--- config.mk ---
export PLATFORM = asap7
export DESIGN_NAME = morse_receiver
export DESIGN_NICKNAME = d
export VERILOG_FILES = /design/src/rtl/morse_receiver.sv
export SDC_FILE = /design/constraint.sdc
export NUM_CORES = 1
export LEC_CHECK = 0
export ABC_AREA = 1
export BUFFER_PORTS_ARGS = -buffer_cell BUFx4_ASAP7_75t_R
export CAP_MARGIN = 20
export CORE_ASPECT_RATIO = 0.8
export CORE_UTILIZATION = 50
export CORNER = BC
export CTS_CLUSTER_DIAMETER = 40
export DETAILED_ROUTE_END_ITERATION = 10
export GPL_TIMING_DRIVEN = 0
export PLACE_DENSITY_LB_ADDON = 0.2
export SLEW_MARGIN = 20
export SYNTH_ARGS = -nofsm -noshare
export SYNTH_HDL_FRONTEND = slang
export SYNTH_SLANG_ARGS = --single-unit
--- constraint.sdc ---
# times in ps, capacitances in fF
create_clock -name CLK -period 622 [get_ports CLK]
set_clock_uncertainty 5 [all_clocks]
set_input_delay 31.1 -clock CLK [delete_from_list [all_inputs] [get_ports CLK]]
set_output_delay 31.1 -clock CLK [all_outputs]
set_load 2 [all_outputs]
--- src/rtl/morse_receiver.sv ---
// morse_receiver: decodes a keyed Morse line into ASCII characters.
//
// The line is synchronized and then timed in clock cycles. A mark is a dot when
// it is shorter than 2 units and a dash otherwise. A gap of 2 units ends the
// character, and a gap of 5 units ends the word. Characters go out through a
// one-entry valid/ready register. A word gap emits 0x20.
//
// Parameters:
//   UNIT_CYCLES   - clock cycles per Morse unit (>= 2)
//   CNT_W         - duration counter width, must hold 7*UNIT_CYCLES
//   GLITCH_CYCLES - stability window of the optional input glitch filter
//
// Ports:
//   CLK        in   system clock, rising edge
//   Reset      in   synchronous active-high reset
//   morse_in   in   asynchronous keyed line, 1 = mark
//   char_ready in   consumer accepts char_data while char_valid=1
//   char_data  out  ASCII code of the decoded character
//   char_valid out  char_data valid, held until accepted
//   overrun    out  sticky: a character was dropped because the register was full
//
// Build option: define MORSE_GLITCH_FILTER_EN to ignore line pulses shorter
// than GLITCH_CYCLES. This adds GLITCH_CYCLES cycles of latency.

module morse_receiver #(
    parameter int UNIT_CYCLES   = 16,
    parameter int CNT_W         = 8,
    parameter int GLITCH_CYCLES = 3
) (
    input  logic       CLK,
    input  logic       Reset,
    input  logic       morse_in,
    input  logic       char_ready,
    output logic [7:0] char_data,
    output logic       char_valid,
    output logic       overrun
);

    localparam logic [1:0] IDLE      = 2'd0;
    localparam logic [1:0] MARK      = 2'd1;
    localparam logic [1:0] SPACE     = 2'd2;
    localparam logic [1:0] WORD_WAIT = 2'd3;

    localparam logic [CNT_W-1:0] DASH_MIN = CNT_W'(2 * UNIT_CYCLES);
    localparam logic [CNT_W-1:0] CHAR_GAP = CNT_W'(2 * UNIT_CYCLES);
    localparam logic [CNT_W-1:0] WORD_GAP = CNT_W'(5 * UNIT_CYCLES);
    localparam logic [CNT_W-1:0] CNT_MAX  = CNT_W'(7 * UNIT_CYCLES);
    localparam logic [CNT_W-1:0] CNT_ONE  = CNT_W'(1);

    // Two-flop synchronizer on the asynchronous line
    logic sync1, sync2;
    logic line_s;

    always_ff @(posedge CLK) begin
        if (Reset) begin
            sync1 <= 1'b0;
            sync2 <= 1'b0;
        end else begin
            sync1 <= morse_in;
            sync2 <= sync1;
        end
    end

`ifdef MORSE_GLITCH_FILTER_EN
    localparam int GW = $clog2(GLITCH_CYCLES + 1);

    logic          line_f;
    logic [GW-1:0] glitch_cnt;

    // line_f follows sync2 only after sync2 has differed from it for
    // GLITCH_CYCLES consecutive cycles
    always_ff @(posedge CLK) begin
        if (Reset) begin
            line_f     <= 1'b0;
            glitch_cnt <= '0;
        end else if (sync2 == line_f) begin
            glitch_cnt <= '0;
        end else if (glitch_cnt == GW'(GLITCH_CYCLES - 1)) begin
            line_f     <= sync2;
            glitch_cnt <= '0;
        end else begin
            glitch_cnt <= glitch_cnt + GW'(1);
        end
    end

    assign line_s = line_f;
`else
    logic unused_glitch_cycles;
    assign unused_glitch_cycles = ^GLITCH_CYCLES;
    assign line_s = sync2;
`endif

    logic [1:0]       state, state_d;
    logic [CNT_W-1:0] cnt, cnt_d, cnt_inc;
    logic [5:0]       sym, sym_d;
    logic [2:0]       len, len_d;
    logic             emit;
    logic [7:0]       emit_code;
    logic [7:0]       dec;

    assign cnt_inc = (cnt == CNT_MAX) ? cnt : cnt + CNT_ONE;

    // ITU table. The first symbol received is the MSB of the len valid bits.
    always_comb begin
        dec = 8'h3F;
        case (len)
            3'd1: dec = sym[0] ? 8'h54 : 8'h45;
            3'd2: begin
                case (sym[1:0])
                    2'b00:   dec = 8'h49;
                    2'b01:   dec = 8'h41;
                    2'b10:   dec = 8'h4E;
                    default: dec = 8'h4D;
                endcase
            end
            3'd3: begin
                case (sym[2:0])
                    3'b000:  dec = 8'h53;
                    3'b001:  dec = 8'h55;
                    3'b010:  dec = 8'h52;
                    3'b011:  dec = 8'h57;
                    3'b100:  dec = 8'h44;
                    3'b101:  dec = 8'h4B;
                    3'b110:  dec = 8'h47;
                    default: dec = 8'h4F;
                endcase
            end
            3'd4: begin
                case (sym[3:0])
                    4'b0000: dec = 8'h48;
                    4'b0001: dec = 8'h56;
                    4'b0010: dec = 8'h46;
                    4'b0100: dec = 8'h4C;
                    4'b0110: dec = 8'h50;
                    4'b0111: dec = 8'h4A;
                    4'b1000: dec = 8'h42;
                    4'b1001: dec = 8'h58;
                    4'b1010: dec = 8'h43;
                    4'b1011: dec = 8'h59;
                    4'b1100: dec = 8'h5A;
                    4'b1101: dec = 8'h51;
                    default: dec = 8'h3F;
                endcase
            end
            3'd5: begin
                case (sym[4:0])
                    5'b01111: dec = 8'h31;
                    5'b00111: dec = 8'h32;
                    5'b00011: dec = 8'h33;
                    5'b00001: dec = 8'h34;
                    5'b00000: dec = 8'h35;
                    5'b10000: dec = 8'h36;
                    5'b11000: dec = 8'h37;
                    5'b11100: dec = 8'h38;
                    5'b11110: dec = 8'h39;
                    5'b11111: dec = 8'h30;
                    default:  dec = 8'h3F;
                endcase
            end
            default: dec = 8'h3F;
        endcase
    end

    always_comb begin
        state_d   = state;
        cnt_d     = cnt;
        sym_d     = sym;
        len_d     = len;
        emit      = 1'b0;
        emit_code = dec;
        case (state)
            IDLE: begin
                if (line_s) begin
                    cnt_d   = CNT_ONE;
                    state_d = MARK;
                end
            end
            MARK: begin
                if (line_s) begin
                    cnt_d = cnt_inc;
                end else begin
                    sym_d   = {sym[4:0], cnt >= DASH_MIN};
                    len_d   = (len == 3'd7) ? len : len + 3'd1;
                    cnt_d   = CNT_ONE;
                    state_d = SPACE;
                end
            end
            SPACE: begin
                if (cnt >= CHAR_GAP) begin
                    emit      = 1'b1;
                    emit_code = dec;
                    sym_d     = '0;
                    len_d     = '0;
                    // A mark starting in the emit cycle is not lost
                    if (line_s) begin
                        cnt_d   = CNT_ONE;
                        state_d = MARK;
                    end else begin
                        cnt_d   = cnt_inc;
                        state_d = WORD_WAIT;
                    end
                end else if (line_s) begin
                    cnt_d   = CNT_ONE;
                    state_d = MARK;
                end else begin
                    cnt_d = cnt_inc;
                end
            end
            default: begin
                if (cnt >= WORD_GAP) begin
                    emit      = 1'b1;
                    emit_code = 8'h20;
                    if (line_s) begin
                        cnt_d   = CNT_ONE;
                        state_d = MARK;
                    end else begin
                        cnt_d   = '0;
                        state_d = IDLE;
                    end
                end else if (line_s) begin
                    cnt_d   = CNT_ONE;
                    state_d = MARK;
                end else begin
                    cnt_d = cnt_inc;
                end
            end
        endcase
    end

    always_ff @(posedge CLK) begin
        if (Reset) begin
            state <= IDLE;
            cnt   <= '0;
            sym   <= '0;
            len   <= '0;
        end else begin
            state <= state_d;
            cnt   <= cnt_d;
            sym   <= sym_d;
            len   <= len_d;
        end
    end

    // One-entry output register. An emit may replace a code that is
    // transferring in the same cycle. Otherwise a full register drops it.
    always_ff @(posedge CLK) begin
        if (Reset) begin
            char_data  <= 8'h00;
            char_valid <= 1'b0;
            overrun    <= 1'b0;
        end else if (emit) begin
            if (!char_valid || char_ready) begin
                char_data  <= emit_code;
                char_valid <= 1'b1;
            end else begin
                overrun <= 1'b1;
            end
        end else if (char_valid && char_ready) begin
            char_valid <= 1'b0;
        end
    end

endmodule
==> impl_metrics.toml <==
[synthesis]
synthesis.area_um2 = 35.20
synthDominantCellAreaShare_pct = 33.14
ys_seq_area_share_pct = 33.14
ys_warn_count = 1
synth_ff_type = "DFFHQNx1"
synthArstFlopShare_pct = 0
yosysTopAreaCell = "DFFHQNx1"
syn_area_per_cell_um2 = 0.1165
syn-num-nets = 306
synth_cell_types = 33
synth.ff_latch_count = 40
synthTopCellsByArea = "DFFHQNx1, NAND2x1, AO21x1"
synthCells = 302

[finish]
design_area_um2 = 38.72
nets = 326
synthToLayoutAreaGrowth_pct = 10.03
mostFrequentLayoutCell = "INVx1"
drive_gt1_share_pct = 23.22
nFillCells = 353
final_cell_mix = "INVx1, DFFHQNx1, NAND2x1, AO21x1, NOR2x1"
n_antenna_cell = 0

[placed_design]
placement.cell_area_um2 = 38.00
place.detailed.hpwl_um = 445.4
gp_congestion = 0.5298
numPortBuffers = 12

[setup_path]
crit_path_end_kind = "register"
cp_max_fo = 9
startpoint_type = "register"
critical_path.max_stage_delay_ps = 54
cp.buffers_inverters = 3
cp.required_ps = 646
path_cells = "INVx1, AOI21x1, INVx1, NAND2x1, NAND2x1, AND2x2, NAND2x1, INVx1, OAI21x1, AOI21x1"
crit_type = "reg -> reg"
crit_family = "simple AND/OR/NAND/NOR gates"
startpoint = "cnt[6]$_SDFFE_PP0P_"
rr_startpoint = "cnt[6]$_SDFFE_PP0P_"
slowest_stage = "DFFHQNx1"
critical_path_arrival_ps = 264
reg2reg_slack_ps = 382

[route]
ant_nets = 0
drcViolationCount = 0
wl_um = 558
vias = 2277
wire_per_inst_um = 1.480
vias_per_cell = 6.040
drt-initial-drc-count = 57
first_pass_iters = 2

[sta]
min_period_ps = 239.8
finalHoldViolCount = 0
tightest_slew_ps = 65.09
fmax_ghz = 4.170
slew_violations = 0
setup_viol_count_final = 0
tns_ps = 0
relSlewSlack_pct = 79.66
rsz0062_at_grt = "false"
timing.final.crit_share_pct = 38.55

[min_path]
min_path_type = "in -> reg"
hp-start = "Reset"

[power_and_ir_drop]
ir_drop_uv = 1089
power.density_nw_per_um2 = 4329
p_leak_nw = 25.86
total_power_mw = 0.1676

[clocking]
clkTransAtPathRegs_ps = 28
clock_latency_ps = 41
cts_made_buffers = 5
cts_root_buf = "BUFx2"
cts.sinks = 40
cts_setup_buffers = 0
htree_levels = 2
cts_buffer_depth = 2
cts_tree = "built"

[global_route]
grt_max_degree = 14
grt_overflow_total = 0
grt_first_pass_wirelength_um = 955
grt_pass1_vias = 2091
grt_use_total_pct = 7.014

[flow_run]
cap_violations = 0

[floorplanning]
dieWidth_um = 11.38
core_area_um2 = 68.10
die_area_um2 = 108.2
rows = 27
start_util_pct = 51.68
ios = 14
die_y_um = 9.504

[outcome]
status = "finished, final reports clean"
==> logic make-up (layout without fill, tap and decap cells) <==
logic type,count (synthesis),count (layout),synth area share (%)
flip-flops,40,40,33.14
XOR/XNOR,2,2,0.9114
other,1,1,0.1243
AO/OA/AOI/OAI,86,86,26.35
AND/OR/NAND/NOR,106,106,28.96
buffers and inverters,67,88,10.52
==> power breakdown <==
group / internal (mW) / switching [mW]
Clock: 0.0171 / 0.0349
Combinational: 0.00595 / 0.0100
Sequential: 0.0985 / 0.00109
==> synth_stat cells (2+ instances only) <==
library cell and n:
AND2x2 9, AND2x4 2, AND3x1 12, AND4x1 3
AO21x1 30, AOI21x1 19, AOI221x1 2, BUFx2 6
BUFx6f 3, DFFHQNx1 40, INVx1 51, INVx3 3
NAND2x1 33, NAND2x2 5, NAND3x1 2, NOR2x1 29
NOR2x2 3, OA211x2 2, OA21x2 11, OAI21x1 18
OR2x2 2, OR4x1 5, XOR2x2 2
==> worst paths after layout <==
check	cells past startpoint	end
setup / recovery	10	char_data[2]$_SDFFE_PP0P_
hold / removal	2	sym[0]$_SDFFE_PP0P_
hold reg to reg	1	line_s$_SDFF_PP0_
setup reg to reg	10	char_data[2]$_SDFFE_PP0P_
==> through the flow <==
stage	util [%]	hold WS [ps]	std cells	setup WS [ps]
floorplan	-	26.07	302	403.6
global placement	55.79	27.87	368	388.2
detailed placement	55.79	28.20	368	384.9
CTS	56.86	1.741	377	381.1
global route	56.86	0.6827	377	367.9
finish	56.86	3.426	377	382.2
==> area by class of cell <==
cell class                 instances  area [um2]  area share, %
multi-input combinational        194       19.79          51.09
sequential                        40       11.66          30.12
inverter                          57       2.741          7.078
tap                               54       1.575          4.066
timing repair buffer              13       1.298          3.351
buffer                            10      0.9623          2.485
clock buffer                       6      0.4811          1.242
clock inverter                     2      0.1750         0.4518
tie                                1     0.04374         0.1130
==> what timing repair did <==
item | 4_1_cts | 5_1_grt
setup endpoints to repair | 0 | 0
hold endpoints to repair | 1 | 0
hold buffers | 1 | 0
resized for setup | 0 | 0
==> metal layers <==
layer | global-route usage, % | wire length (um)
M2 | 17.66 | 267
M3 | 12.31 | 240
M4 | 2.251 | 40
M5 | 2.144 | 10
M6 | 0 | 0
M7 | 0 | 0
Note: power is estimated with default switching activity, not from simulation.
